File: src/rtl/moving_sum_pkg.sv
// Shared definitions for the moving-sum encoder/decoder pair.
//   clogb2()     : ceiling log2, used to size sum words and fill counters
//   dec_state_e  : decoder state encoding
//   DEFAULT_*    : default sample width and window length shared with the encoder
package moving_sum_pkg;

    localparam int unsigned DEFAULT_WIDTH = 8;
    localparam int unsigned DEFAULT_DEPTH = 8;

    typedef enum logic [1:0] {
        IDLE = 2'd0,
        RUN  = 2'd1,
        ERR  = 2'd2
    } dec_state_e;

    // Ceiling log2; clogb2(1) = 0, clogb2(8) = 3, clogb2(9) = 4.
    function automatic int unsigned clogb2(input int unsigned value);
        int unsigned result;
        result = 0;
        for (int unsigned i = 0; i < 32; i++) begin
            if ((64'd1 << i) < 64'(value)) begin
                result = i + 1;
            end
        end
        return result;
    endfunction

endpackage

File: src/rtl/sample_history_line.sv
// DEPTH x WIDTH shift register holding the most recent decoded samples.
// Ports:
//   clk, rst_n : clock, asynchronous active-low reset
//   en         : shift din into stage 0 this cycle
//   clear      : synchronous clear of every stage (wins over en)
//   din        : sample entering the line
//   tail       : oldest stage, x[n-DEPTH] relative to the sample being decoded
module sample_history_line #(
    parameter int unsigned WIDTH = 8,
    parameter int unsigned DEPTH = 8
) (
    input  logic             clk,
    input  logic             rst_n,
    input  logic             en,
    input  logic             clear,
    input  logic [WIDTH-1:0] din,
    output logic [WIDTH-1:0] tail
);

    logic [WIDTH-1:0] x_h_q [DEPTH];

    always_ff @(posedge clk or negedge rst_n) begin
        if (!rst_n) begin
            for (int k = 0; k < int'(DEPTH); k++) begin
                x_h_q[k] <= '0;
            end
        end else if (clear) begin
            for (int k = 0; k < int'(DEPTH); k++) begin
                x_h_q[k] <= '0;
            end
        end else if (en) begin
            x_h_q[0] <= din;
            for (int k = 1; k < int'(DEPTH); k++) begin
                x_h_q[k] <= x_h_q[k-1];
            end
        end
    end

    assign tail = x_h_q[DEPTH-1];

endmodule

File: src/rtl/moving_sum_decoder.sv
// Reconstructs samples x[n] from a DEPTH-tap running-sum stream y[n] using
// x[n] = y[n] - y[n-1] + x[n-DEPTH], assuming the encoder started from an
// all-zero history. One clock of latency, no backpressure.
// DEPTH must be a power of two and at least 2.
// Optional macro MOVING_SUM_DEC_CHECK_EN: when defined, a reconstructed value
// outside 0..2^WIDTH-1 raises a sticky o_err (state ERR); when undefined the
// output is a silent modulo-2^WIDTH truncation and o_err is tied low.
// Ports:
//   clk, rst_n : clock, asynchronous active-low reset
//   i_clear    : synchronous clear of history, state and flags (ignores i_valid)
//   i_valid    : i_sum carries a new sum word
//   i_sum      : running-sum word y[n]
//   o_valid    : o_data valid this cycle (one cycle after each accept)
//   o_data     : reconstructed sample x[n]
//   o_locked   : at least DEPTH samples decoded since reset/clear
//   o_err      : sticky range-violation flag
module moving_sum_decoder
    import moving_sum_pkg::*;
#(
    parameter int unsigned WIDTH = DEFAULT_WIDTH,
    parameter int unsigned DEPTH = DEFAULT_DEPTH,
    parameter int unsigned YWD   = WIDTH + clogb2(DEPTH)
) (
    input  logic             clk,
    input  logic             rst_n,
    input  logic             i_clear,
    input  logic             i_valid,
    input  logic [YWD-1:0]   i_sum,
    output logic             o_valid,
    output logic [WIDTH-1:0] o_data,
    output logic             o_locked,
    output logic             o_err
);

    localparam int unsigned CW = clogb2(DEPTH) + 1;
    localparam int unsigned DW = YWD + 2;

    logic [YWD-1:0]   y_prev_q;
    logic [WIDTH-1:0] data_q;
    logic             valid_q;
    logic [CW-1:0]    cnt_q;
    dec_state_e       state_q, state_d;

    logic             accept;
    logic [WIDTH-1:0] tail;
    logic [DW-1:0]    diff;
    logic [WIDTH-1:0] sample;
    logic             range_viol;

    assign accept = i_valid & ~i_clear;

    // Two guard bits keep the signed difference exact for any pair of sum words.
    assign diff   = {2'b00, i_sum} - {2'b00, y_prev_q} + {{(DW-WIDTH){1'b0}}, tail};
    assign sample = diff[WIDTH-1:0];

`ifdef MOVING_SUM_DEC_CHECK_EN
    // Negative (sign bit) or any bit set above the sample width.
    assign range_viol = diff[DW-1] | (|diff[DW-2:WIDTH]);
`else
    logic unused_diff;
    assign unused_diff = ^diff[DW-1:WIDTH];
    assign range_viol  = 1'b0;
`endif

    sample_history_line #(
        .WIDTH (WIDTH),
        .DEPTH (DEPTH)
    ) u_history (
        .clk   (clk),
        .rst_n (rst_n),
        .en    (accept),
        .clear (i_clear),
        .din   (sample),
        .tail  (tail)
    );

    always_ff @(posedge clk or negedge rst_n) begin
        if (!rst_n) begin
            y_prev_q <= '0;
            data_q   <= '0;
            valid_q  <= 1'b0;
            cnt_q    <= '0;
        end else if (i_clear) begin
            y_prev_q <= '0;
            data_q   <= '0;
            valid_q  <= 1'b0;
            cnt_q    <= '0;
        end else begin
            valid_q <= i_valid;
            if (i_valid) begin
                y_prev_q <= i_sum;
                data_q   <= sample;
                if (cnt_q != CW'(DEPTH)) begin
                    cnt_q <= cnt_q + CW'(1);
                end
            end
        end
    end

    always_ff @(posedge clk or negedge rst_n) begin
        if (!rst_n) begin
            state_q <= IDLE;
        end else begin
            state_q <= state_d;
        end
    end

    always_comb begin
        state_d = state_q;
        if (i_clear) begin
            state_d = IDLE;
        end else if (accept) begin
            unique case (state_q)
                IDLE, RUN: state_d = range_viol ? ERR : RUN;
                ERR:       state_d = ERR;
                default:   state_d = IDLE;
            endcase
        end
    end

    assign o_valid  = valid_q;
    assign o_data   = data_q;
    assign o_locked = (cnt_q == CW'(DEPTH));

`ifdef MOVING_SUM_DEC_CHECK_EN
    assign o_err = (state_q == ERR);
`else
    assign o_err = 1'b0;
`endif

endmodule

File: config.mk
export PLATFORM = ihp-sg13g2
export DESIGN_NAME = moving_sum_decoder
export DESIGN_NICKNAME = d
export VERILOG_FILES = /design/src/rtl/moving_sum_pkg.sv /design/src/rtl/sample_history_line.sv /design/src/rtl/moving_sum_decoder.sv
export SDC_FILE = /design/constraint.sdc
export NUM_CORES = 1
export LEC_CHECK = 0
export BUFFER_PORTS_ARGS = -buffer_cell sg13g2_buf_2
export CAP_MARGIN = 10
export CORE_MARGIN = 30
export CORE_UTILIZATION = 40
export DETAILED_ROUTE_END_ITERATION = 12
export SLEW_MARGIN = 20
export SYNTH_ARGS = -nofsm -noshare
export SYNTH_HDL_FRONTEND = slang
export SYNTH_SLANG_ARGS = --single-unit
File: constraint.sdc
create_clock -name clk -period 1.7 [get_ports clk]
set_input_delay 0.17 -clock clk [delete_from_list [all_inputs] [get_ports clk]]
set_output_delay 0.17 -clock clk [all_outputs]
set_load 0.1 [all_outputs]
## Word-level counts from Yosys, hierarchy flattened

Cells that the tools add are included.

- Flip-flop bits (word level): 85
- Output and inout port bits: 11
- Bits of input ports: 15

- Reductions and logical operators: 4
- Add/subtract/negate cells: 3
- Eq/ne operators: 2
- Bitwise logic cells: 2
- Mux-type cells: 10

Operators by type and width:

| kind | count |
|---|---|
| $mux W64 | 2 |
| $mux W8 | 4 |
| $mux W4 | 3 |
| $add A8 B8 Y8 | 1 |
| $sub A8 B8 Y8 | 1 |
| $reduce_bool A2 Y1 | 3 |
| $add A4 B1 Y4 const B | 1 |
| $eq A4 B4 Y1 const B | 1 |
| $ne A4 B4 Y1 const B | 1 |
| $reduce_and A2 Y1 | 1 |
| $and A1 B1 Y1 | 1 |
| $mux W1 | 1 |
| $not A1 Y1 | 1 |

## Logic depth before layout (Yosys ltp)

Gate-level depths: netlist (run 1).

- Depth after elaboration: 4
- Mapped depth: 12
- Gate-level depth less buffers: 9

## Hierarchy

Synthesis (run 1) repeated with hierarchy kept, for this count alone.

- Cells, all modules: 491
- Area total of the unflattened synthesis: 8,504.0 um2

Modules (own cells, without submodules):

| module | instances | area an instance (um2) | cells each | sequential area each (um2) |
|---|---|---|---|---|
| sample_history_line | 1 | 5,657.3 | 285 | 3,135.3 |
| moving_sum_decoder | 1 | 2,846.7 | 206 | 1,028.8 |

## Worst setup path before layout (run 1)

No wires, ideal clock.

- Kind: register to register
- From: reg cnt_q[0]
- To: reg cnt_q[0]
- Path slack: -0.232 ns
- Arrival time: 1.809 ns
- Cell stages (with the launch flop): 5
- Path buffers: 0
- Required time: 1.576 ns
- Path through: dfrbpq_1 > nor4_1 > nor3_1 > a21oi_1 > nor2_1

- Cells in the longest elaborated chain, start to end: 4
- Elaborated cells between the ends (all ways): 7
- Classes of those cells: add/sub: 1; eq/ne: 1; mux: 3; reduce/logical: 2

RTL lines:

| item | RTL line | RTL |
|---|---|---|
| start, declared | moving_sum_decoder.sv:41 | `logic [CW-1:0] cnt_q;` |
| start signal, assigned | moving_sum_decoder.sv:94 | `cnt_q <= cnt_q + CW'(1);` |
| $add A4 B1 Y4 | moving_sum_decoder.sv:94 |  |
| $mux W4 | moving_sum_decoder.sv:93 | `if (cnt_q != CW'(DEPTH)) begin` |
| $mux W4 | moving_sum_decoder.sv:90 | `if (i_valid) begin` |
| $mux W4 | moving_sum_decoder.sv:83 | `end else if (i_clear) begin` |

Parallel ways exist; a longest one is shown, timed or not. The select of a mux whose other input is x is not followed.
A chain may end at the register's enable or synchronous reset.

## Worst setup path after layout (run 1)

- From: reg u_history.x_h_q, in the netlist u_history.tail[0]
- To: reg u_history.x_h_q[63] in the netlist's numbering

- Cells in the longest elaborated chain, start to end: 3

RTL lines:

| item | RTL line | RTL |
|---|---|---|
| start, declared | sample_history_line.sv:20 | `logic [WIDTH-1:0] x_h_q [DEPTH];` |
| start signal, assigned by index | sample_history_line.sv:34 | `x_h_q[k] <= x_h_q[k-1];` |
| $add A8 B8 Y8 | moving_sum_decoder.sv:53 | `assign diff = {2'b00, i_sum} - {2'b00, y_prev_q} + {{(DW-WIDTH){1'b0}}, tail};` |
| $mux W64 | sample_history_line.sv:31 | `end else if (en) begin` |
| $mux W64 | sample_history_line.sv:27 | `end else if (clear) begin` |

Every way passes these cells. The select of a mux whose other input is x is not followed.

==> results of run 1 <==
power by group through the flow:
stage               registers [mW]  clock network [mW]  logic, mW
floorplan                     2.56                   0      0.275
global placement              2.56                   0      0.368
finish                        2.54                1.18      0.377
detailed placement            2.57                   0      0.373
CTS                           2.54                1.20      0.377
global route                  2.54                1.27      0.416
area by class of cell:
class,count,area [um^2]
clock buffer,17,391.9
clock inverter,3,16.33
fill,1143,10330
inverter,14,78.02
multi-input combinational,361,3302
sequential,77,3778
tie,1,7.258
timing repair buffer,91,713.1
worst min-delay path, delay by kind of cell:
kind / cells / cell delay [ns]
AOI/OAI and AO/OA: 1 / 0.05
and+or+nand+nor: 1 / 0.04
buffers and inverters: 1 / 0.07
routing by layer:
metal   share of wire [%]  vias up
Metal5                  0        -
Metal4                2.0        0
Metal2                 55     1547
Metal1                  -     1830
Metal3                 43       55
stage by stage:
step / utilization, % / hold WS (ns) / setup WS [ns] / TNS (ns) / instance area (um^2)
global placement: 41.92 / 0.2777 / 0.01371 / 0 / 7804
floorplan: - / 0.2670 / 0.09538 / 0 / 7568
detailed placement: 41.92 / 0.2817 / -0.006108 / -0.006108 / 7804
finish: 44.51 / 0.03174 / 0.04686 / 0 / 8286
global route: 44.51 / 0.01918 / -0.07020 / -0.2161 / 8286
CTS: 44.20 / 0.01983 / 0.01177 / 0 / 8228
layout by cell type, fill, tap and decap left out, drive strengths merged, types with 8 or more instances in the layout:
cell    synthesis  layout
buf            48     107
a21oi          79      79
nand3           9       9
nand3b          8       8
nor2           25      25
xnor2          20      20
inv            14      17
dfrbpq         77      77
o21ai          16      16
nand2         142     142
nand2b          8       8
state kept, by name, summed over array words and instances (netlist names):
register and flops:
u_history.x_h_q 56, u_history.tail 8, y_prev_q 8, cnt_q 4, o_valid 1
timing repair:
item,CTS,global route
endpoints found under the setup margin,0,3
hold buffers,1,0
gates resized for setup,0,6
setup buffers,0,5
endpoints found under the hold margin,2,0
how the worst max path moves through the flow:
stage,to,slack (ns),from
after global routing,u_history.x_h_q[63]$_DFFE_PN0P_,-0.07,u_history.tail[0]$_DFFE_PN0P_
final,u_history.x_h_q[63]$_DFFE_PN0P_,0.05,u_history.tail[0]$_DFFE_PN0P_
after floorplan,u_history.x_h_q[63]$_DFFE_PN0P_,0.1,u_history.tail[0]$_DFFE_PN0P_
after detailed placement,u_history.x_h_q[63]$_DFFE_PN0P_,-0.006,i_sum[0]
after CTS,u_history.x_h_q[63]$_DFFE_PN0P_,0.01,u_history.tail[1]$_DFFE_PN0P_
after global placement,u_history.x_h_q[63]$_DFFE_PN0P_,0.01,i_sum[0]
kinds of logic (layout without fill, tap and decap cells):
group	Yosys count	in the layout	synth area share, %
muxes	3	3	0.7203
other	1	1	0.09604
buffers and inverters	62	125	6.651
and+or+nand+nor	225	225	24.13
DFF	77	77	49.92
AOI/OAI and AO/OA	109	109	13.88
xor gates and xnor gates	24	24	4.610
==> results.tsv, run 1 <==
metric	value	unit
commonest cells in the netlist	142 x nand2_1, 78 x a21oi_1, 77 x dfrbpq_1, 40 x buf_1, 24 x nor2_1	
reg-to-reg startpoint	u_history.tail[0]$_DFFE_PN0P_	
routed wl Metal3	5369	um
Worst Path Max Fanout	5	
vias in the first global route	3432	
layout overhead on the synthesized area	9.652	%
Slowest-stage cell, CP	a221oi_1	
Max Cap Viol	0	
worst skew pair latency	0.34	ns
pin count of the biggest net entering global routing	17	
critical path launch point type	flip-flop	
Hold Crit Depth	3	
clock buffer depth	2	
Reg clk slew, reported paths	0.03	ns
Metal4 GRT Util	0.02265	%
nets	578	
detail-routed via count per cell	6.085	
die footprint	0.03899	mm^2
worst path bufs/invs	0	
CP delay by family, top	compound AO/OA/AOI/OAI gates	
Slew Viols, Final	0	
Port Buffer Count	21	
GR peak layer	Metal2	
Metal2 Usage GRT	11.11	%
clock network fraction of design power	28.8	%
GR Overflow Total	0	
status	finished with violations	
PD cells	494.4	mW/mm^2
internal reg-to-reg setup slack	0.05	ns
Sw Ratio	18.37	%
num rows	36	
Clock Skews	0.003751	ns
Logic pwr share	9.2	%
RSZ-0062 raised after global routing	true	
post-route ant nets	0	
Psw	752.7	uW
Slew Limit Headroom	89.32	%
FF-to-FF path depth	9	
Max VDD drop	6480	uV
Yosys cell types	36	
Seq cells post-synth	77	
placed cells	538	
Syn. warnings	1	
Metal3 usage	7.097	%
Ports	26	
share of cells above drive strength 1	9.752	%
wire per inst	22.15	um
crit path DAT	1.87	ns
crit path cell chain	or2_2 -> nor3_2 -> a221oi_1 -> a221oi_1 -> nor2_2 -> o21ai_1 -> a22oi_1 -> or4_1 -> nand3_1	
most used cell, CP	a221oi_1	
crit path kind	reg2reg	
final wirelength	12490	um
Seq/Total Area, Yosys	49.92	%
crit end category	flip-flop	
# Taps	0	
Metal4 WL	253	um
Largest stage delay, worst path	0.28	ns
final std cells w/o fill	564	
Die Y	197.5	um
worst hold path class	in2reg	
DRC errors left	0	
Root Buffer Master	buf_4	
Total GRT Usage	4.450	%
DR pass1 iterations	4	
detailed placement HPWL	9374	um
Hold Path Sink	y_prev_q[7]$_DFFE_PN0P_	
Syn Nets	516	
count leader, synth	nand2_1	
Worst Hold Launch	i_sum[7]	
Internal Power	3.344	mW
pins over their fanout limit	1	
Tcrit/Tclk final	97.24	%
Lkg Pwr	676.1	nW
Post-Syn Area	0.007557	mm^2
final hold vios	0	
cts bufs inserted	17	
CTS sink count	77	
Core ar.	0.01862	mm^2
routed vias	3432	
die width	197.5	um
gpl congestion	0.4803	
CTS tree	built	
failing checks	fanout limit	
Syn Inst Count	501	
Main synth FF type	dfrbpq_1	
Req. time, crit path	1.92	ns
Fmax	604.9	MHz
cell taking the most area after synthesis	dfrbpq_1	
Post-Synthesis Mean Instance Area	15.08	um^2
synth top area cells	dfrbpq_1 50%, nand2_1 14%, a21oi_1 9.4%, buf_1 3.8%, xnor2_1 3.8%	
Metal2 Wirelength	6870	um
starting DRC count in detailed routing	218	
register share of total power	62.0	%
WP depth	9	
CTS H-tree lvls	4	
slew at the pin closest to its max-slew limit	0.2677	ns
final setup fails	0	
FF-to-FF End	u_history.x_h_q[63]$_DFFE_PN0P_	
ant diodes	0	
initial antenna violation count	0	
post-layout min period	1.653	ns
first-pass GRT wire length	20530	um
Pwr Total	4.097	mW
Starting Density	40.59	%
post-synth top area share	49.92	%
Note: power is estimated with default switching activity, not from simulation.
==> inputs of run 2 (changes only) <==
Settings changed: BUFFER_PORTS_ARGS -buffer_cell sg13g2_buf_2 to unset, DONT_BUFFER_PORTS set to 1.
==> run 2 against run 1 <==
Against the previous run: the run ends with hold timing, fanout limit unresolved; clock-buffer cell count unchanged; combinational power down 13%; fmax grew 0.89%; critical path depth did not move; first-iteration DRC count grew 32%; clock skew hardly changed; cell count decreased by 3.2%; critical path type unchanged.
==> results.tsv, run 2 (synthesis gave the netlist of run 1 again) <==
metric	value	unit	change
CTS tree	built		
critical path launch point type	flip-flop		
GR peak layer	Metal2		
routed vias	3460		+0.82%
slew at the pin closest to its max-slew limit	0.4694	ns	+0.2017 ns
FILL cells	1136		-0.61%
Metal2 Usage GRT	10.91	%	-0.20 points
Clock Skews	0.003556	ns	-0.0001950 ns
commonest non-fill, non-tap cell in the layout	nand2_1		
Tcrit/Tclk final	96.38	%	-0.86 points
RSZ-0062 raised after global routing	true		
final std cells w/o fill	546		-3.2%
FF-to-FF End	u_history.x_h_q[61]$_DFFE_PN0P_		
most frequent cells in the layout	142 x nand2_1, 78 x a21oi_1, 74 x dfrbpq_1		
multi-input logic area	0.003293	mm^2	-0.27%
Fmax	610.3	MHz	+0.89%
cts bufs inserted	17		unchanged
Metal4 GRT Util	0.01133	%	-0.011 points
Req. time, crit path	1.91	ns	about the same
DR pass1 iterations	4		unchanged
internal reg-to-reg setup slack	0.06	ns	about the same
CTS sink count	77		unchanged
clock network fraction of design power	29.0	%	+0.2 points
Worst Path Max Fanout	5		unchanged
CP startpoint	u_history.tail[0]$_DFFE_PN0P_		
layout overhead on the synthesized area	9.388	%	
Starting Density	40.59	%	unchanged
Reg clk slew, reported paths	0.03	ns	about the same
Slowest-stage cell, CP	a221oi_1		
detail-routed via count per cell	6.337		+4.1%
Core ar.	0.01862	mm^2	unchanged
wire per inst	24.88	um	+12%
die footprint	0.03899	mm^2	unchanged
pin count of the biggest net entering global routing	78		+61
Pwr Total	4.073	mW	-0.59%
Largest stage delay, worst path	0.26	ns	-0.02 ns
reg-to-reg startpoint	u_history.tail[0]$_DFFE_PN0P_		
post-layout min period	1.638	ns	-0.01464 ns
worst skew pair latency	0.33	ns	about the same
pins over their fanout limit	1		unchanged
CTS H-tree lvls	4		unchanged
GR Overflow Total	0		unchanged
final setup fails	0		unchanged
status	finished with violations		
initial antenna violation count	0		unchanged
crit end category	flip-flop		
register share of total power	62.9	%	+0.9 points
Sw Ratio	17.87	%	-0.50 points
nets	560		-3.1%
failing checks	hold timing, fanout limit		
most used cell, CP	a22oi_1		
gpl congestion	0.4827		+0.50%
final wirelength	13590	um	+8.7%
Max Cap Viol	0		unchanged
Psw	727.7	uW	-3.3%
PD cells	492.7	mW/mm^2	-0.35%
crit path kind	reg2reg		
Slew Limit Headroom	81.28	%	-8.0 points
Root Buffer Master	buf_4		
die width	197.5	um	unchanged
Metal3 usage	7.592	%	+0.49 points
detailed placement HPWL	7903	um	-16%
final hold vios	77		+77
share of cells above drive strength 1	5.495	%	-4.3 points
crit path cell chain	or2_2 -> a22oi_1 -> nand2_1 -> a221oi_1 -> or2_1 -> a22oi_1 -> nand3b_1 -> or4_1 -> nand3_1		
clock buffer depth	2		unchanged
crit path DAT	1.85	ns	-0.02 ns
post-route ant nets	0		unchanged
ant diodes	0		unchanged
vias in the first global route	3385		-1.4%
Lkg Pwr	682.1	nW	+0.89%
max FFs per register	56		unchanged
WHS	-0.04206	ns	-0.07380 ns
Internal Power	3.344	mW	about the same
FF-to-FF path depth	9		unchanged
Slew Viols, Final	0		unchanged
worst hold path class	in2async		
Top reg by flops	u_history.x_h_q		
Logic pwr share	8.1	%	-1.1 points
num rows	36		unchanged
Max VDD drop	7196	uV	+11%
Ports	26		unchanged
DRC errors left	0		unchanged
first-pass GRT wire length	21050	um	+2.5%
# Taps	0		unchanged
register area	0.003778	mm^2	unchanged
placed cells	485		-9.9%
Port Buffer Count	0		-100%
starting DRC count in detailed routing	287		+32%
Total GRT Usage	4.542	%	+0.092 points
Die Y	197.5	um	unchanged
-- run 2: area by class of cell --
cell class / count / area share [%]
Multi-Input combinational cell: 361 / 39.84
Tie cell: 1 / 0.08780
Sequential cell: 77 / 45.70
Clock buffer: 17 / 4.741
Timing Repair Buffer: 73 / 8.494
Clock inverter: 3 / 0.1975
Inverter: 14 / 0.9438
-- run 2: critical path: cells and delay by family (launching register included) --
| kind | cells | cell delay [ns] |
|---|---|---|
| AOI/OAI and AO/OA | 3 | 0.50 |
| DFF | 1 | 0.20 |
| and+or+nand+nor | 6 | 0.83 |
-- run 2: timing repair --
item	in CTS	in global routing
setup buffers	0	1
resized for setup	0	5
hold endpoints to repair	72	0
hold buffers	19	0
endpoints found under the setup margin	0	4
-- run 2: worst max-delay path by stage --
stage,end,slack [ns],depth (start not counted)
after CTS,u_history.x_h_q[63]$_DFFE_PN0P_,0.01,9
final,u_history.x_h_q[61]$_DFFE_PN0P_,0.06,9
after floorplan,u_history.x_h_q[63]$_DFFE_PN0P_,0.1,12
after global placement,u_history.x_h_q[63]$_DFFE_PN0P_,0.08,9
after global routing,u_history.x_h_q[62]$_DFFE_PN0P_,-0.04,9
after detailed placement,u_history.x_h_q[63]$_DFFE_PN0P_,0.02,9
-- run 2: routing by layer --
layer	wire length, um	share of wire, %
Metal5	0	0
Metal4	385	2.8
Metal3	6125	45
Metal2	7074	52
-- run 2: power groups by stage --
stage / logic, mW / registers (mW) / clock network [mW]
floorplan: 0.275 / 2.56 / 0
global placement: 0.251 / 2.58 / 0
detailed placement: 0.256 / 2.59 / 0
CTS: 0.316 / 2.56 / 1.21
global route: 0.361 / 2.56 / 1.27
finish: 0.329 / 2.56 / 1.18
-- run 2: per-stage QoR --
stage	setup TNS [ns]	utilization, %	setup WS [ns]	instance area [um^2]
CTS	0	43.48	0.01336	8094
global route	-0.08986	44.41	-0.04407	8266
finish	0	44.41	0.06150	8266
global placement	0	39.62	0.07669	7376
detailed placement	0	39.62	0.01948	7376
floorplan	0	-	0.09538	7568
==> inputs of run 3 (changes only) <==
Settings changed: ABC_AREA set to 1.
==> run 3 against run 2 <==
Against the previous run: the flow finishes with violations (fanout limit); cell count decreased by 21%; combinational power decreased by 16%; die area decreased by 12%; sequential share of layout area increased by 7.9 points; first-iteration DRC count decreased by 80%; area after synthesis decreased by 17%; fmax increased by 10%; cell area decreased by 15%; clock power about the same; synthesized cell count decreased by 23%; power increased by 0.12%.
==> results.tsv, run 3 <==
metric	value	unit	change
status	finished with violations		
failing checks	fanout limit		
crit path cell chain	xnor2_1 -> nor2_1 -> a21oi_1 -> o21ai_1 -> nand2_2 -> nand2_2 -> nand2_2 -> nand2_2 -> nand2_2 -> nand2_2 -> nand2_2 -> nand3_1 -> nand3_1 -> nand2_1		
FF-to-FF path depth	14		+5
Slew Limit Headroom	74.16	%	-7.1 points
DR pass1 iterations	4		unchanged
Top reg by flops	u_history.x_h_q		
share of cells above drive strength 1	6.527	%	+1.0 points
Metal2 Wirelength	5440	um	-23%
Design Area, Final	0.007042	mm^2	-15%
routed vias	2512		-27%
commonest non-fill, non-tap cell in the layout	nand2_1		
Root Buffer Master	buf_4		
Largest stage delay, worst path	0.19	ns	-0.07 ns
final hold vios	0		-100%
Port Buffer Count	0		unchanged
Metal4 WL	157	um	-59%
max FFs per register	56		unchanged
Total GRT Usage	4.084	%	-0.46 points
Req. time, crit path	1.92	ns	about the same
Ports	26		unchanged
Hold Path Sink	cnt_q[0]$_DFFE_PN0P_		
Starting Density	40.37	%	-0.23 points
RSZ-0062 raised after global routing	false		
Post-Synthesis Mean Instance Area	16.30	um^2	+8.1%
post-route ant nets	0		unchanged
CTS tree	built		
Worst Path Max Fanout	3		-2
most used cell, CP	nand2_2		
# Taps	0		unchanged
Syn Inst Count	387		-23%
die footprint	0.03444	mm^2	-12%
critical path launch point type	flip-flop		
GR Overflow Total	0		unchanged
Lkg Pwr	573.0	nW	-16%
gpl congestion	0.4656		-3.5%
CP startpoint	y_prev_q[0]$_DFFE_PN0P_		
post-layout min period	1.487	ns	-0.1513 ns
starting DRC count in detailed routing	56		-80%
cell taking the most area after synthesis	dfrbpq_1		
Seq/Total Area, Yosys	59.79	%	+9.9 points
initial antenna violation count	0		unchanged
die width	185.6	um	-6.0%
crit path DAT	1.70	ns	-0.15 ns
FF-to-FF End	u_history.x_h_q[63]$_DFFE_PN0P_		
clock buffer depth	2		unchanged
Die Y	185.6	um	-6.0%
slew at the pin closest to its max-slew limit	0.6478	ns	+0.1785 ns
count leader, synth	nand2_1		
synth top area cells	dfrbpq_1 60%, o21ai_1 12%, nand2_1 10%, inv_1 4.7%, xnor2_1 3.5%		
post-synth top area share	59.79	%	+9.9 points
DP Area	0.006356	mm^2	-14%
Slew Viols, Final	0		unchanged
pin count of the biggest net entering global routing	71		-9.0%
Fmax	672.4	MHz	+10%
DR top layer	Metal4		
WHS	0.06346	ns	+0.1055 ns
CP delay by family, top	simple AND/OR/NAND/NOR gates		
Slowest-stage cell, CP	dfrbpq_1		
crit path kind	reg2reg		
worst path bufs/invs	0		unchanged
CTS sink count	77		unchanged
Setup TNS	0	ns	unchanged
detailed placement HPWL	6727	um	-15%
Hold Crit Depth	3		
internal reg-to-reg setup slack	0.21	ns	+0.15 ns
Max VDD drop	8873	uV	+23%
first-pass GRT wire length	16030	um	-24%
layout overhead on the synthesized area	11.62	%	
final setup fails	0		unchanged
final wirelength	10180	um	-25%
PD cells	579.1	mW/mm^2	+18%
Core ar.	0.01563	mm^2	-16%
pins over their fanout limit	4		+3
cts bufs inserted	17		unchanged
reg-to-reg startpoint	y_prev_q[0]$_DFFE_PN0P_		
Worst Hold Launch	i_clear		
Reg clk slew, reported paths	0.03	ns	about the same
nets	443		-21%
Setup Fix Bufs, Post-CTS	0		unchanged
DRC errors left	0		unchanged
ant diodes	0		unchanged
Seq cells post-synth	77		unchanged
FILL cells	926		-18%
most frequent cells in the layout	87 x nand2_1, 83 x o21ai_1, 77 x dfrbpq_1		
detail-routed via count per cell	5.855		-7.6%
Clock Skews	0.002537	ns	-0.001019 ns
vias in the first global route	2676		-21%
Tcrit/Tclk final	87.48	%	-8.9 points
Max Cap Viol	0		unchanged
Main synth FF type	dfrbpq_1		
CTS H-tree lvls	4		unchanged
Yosys cell types	19		-47%
routed wl Metal3	4578	um	-25%
Syn. warnings	1		unchanged
worst hold path class	in2reg		
Syn Nets	402		-22%
crit end category	flip-flop		
wire per inst	23.72	um	-4.7%
commonest cells in the netlist	87 x nand2_1, 83 x o21ai_1, 77 x dfrbpq_1, 55 x inv_1, 23 x buf_1		
Pwr Total	4.078	mW	+0.12%
Post-Syn Area	0.006309	mm^2	-17%
num rows	33		-8.3%
worst skew pair latency	0.33	ns	about the same
run 3: cell count changes in the layout (fill, tap and decap cells not counted), sizes merged, moves of 6 or more:
cell	before	now
nand2b	8	1
a21oi	79	8
o21ai	16	83
buf	71	46
nand3b	8	0
nor2	25	10
nor3	7	1
a221oi	6	0
inv	17	58
nand2	142	96
run 3: final cells by class:
class                      count  area [um^2]  area share (%)
sequential                    77         3772           53.57
multi-input combinational    230         2059           29.25
timing repair buffer          46        495.3           7.034
clock buffer                  17        391.9           5.566
inverter                      55        299.4           4.251
clock inverter                 3        16.33          0.2319
tie                            1        7.258          0.1031
run 3: worst max-delay path by stage:
stage,to,slack [ns],depth (start not counted)
final,u_history.x_h_q[63]$_DFFE_PN0P_,0.21,14
after global routing,u_history.x_h_q[63]$_DFFE_PN0P_,0.008,15
after CTS,u_history.x_h_q[63]$_DFFE_PN0P_,0.18,14
after detailed placement,u_history.x_h_q[63]$_DFFE_PN0P_,0.20,14
after global placement,u_history.x_h_q[63]$_DFFE_PN0P_,0.23,14
after floorplan,cnt_q[2]$_DFFE_PN0P_,0.30,4
run 3: cell families after synthesis:
kind of cell	Yosys count	synth area share, %
xor+xnor	20	4.602
compound gates	94	13.69
simple gates	116	14.18
buf+inv	79	7.622
other cells	1	0.1150
flops	77	59.79
run 3: power breakdown:
group	total (mW)	internal [mW]	switching [mW]
Combinational	0.275	0.0949	0.180
Sequential	2.63	2.54	0.0929
Clock	1.17	0.714	0.457
run 3: tightest hold or removal path: stages:
cell,delay (ns)
inv_1,0.02
a21oi_1,0.10
a21oi_1,0.07
run 3: through the flow:
stage,std cells,util [%],worst slack (ns)
floorplan,387,-,0.2987
global placement,392,40.67,0.2250
detailed placement,392,40.67,0.2049
CTS,424,44.54,0.1754
global route,429,45.06,0.008200
finish,429,45.06,0.2128
run 3: timing repair:
| item | CTS | global route |
|---|---|---|
| hold endpoints to repair | 18 | 17 |
| gates resized for setup | 0 | 0 |
| hold buffers | 12 | 5 |
run 3: metal layers:
layer	up-vias	GRT usage (%)
Metal5	-	0
Metal1	1354	-
Metal4	0	0
Metal3	30	6.374
Metal2	1128	10.40
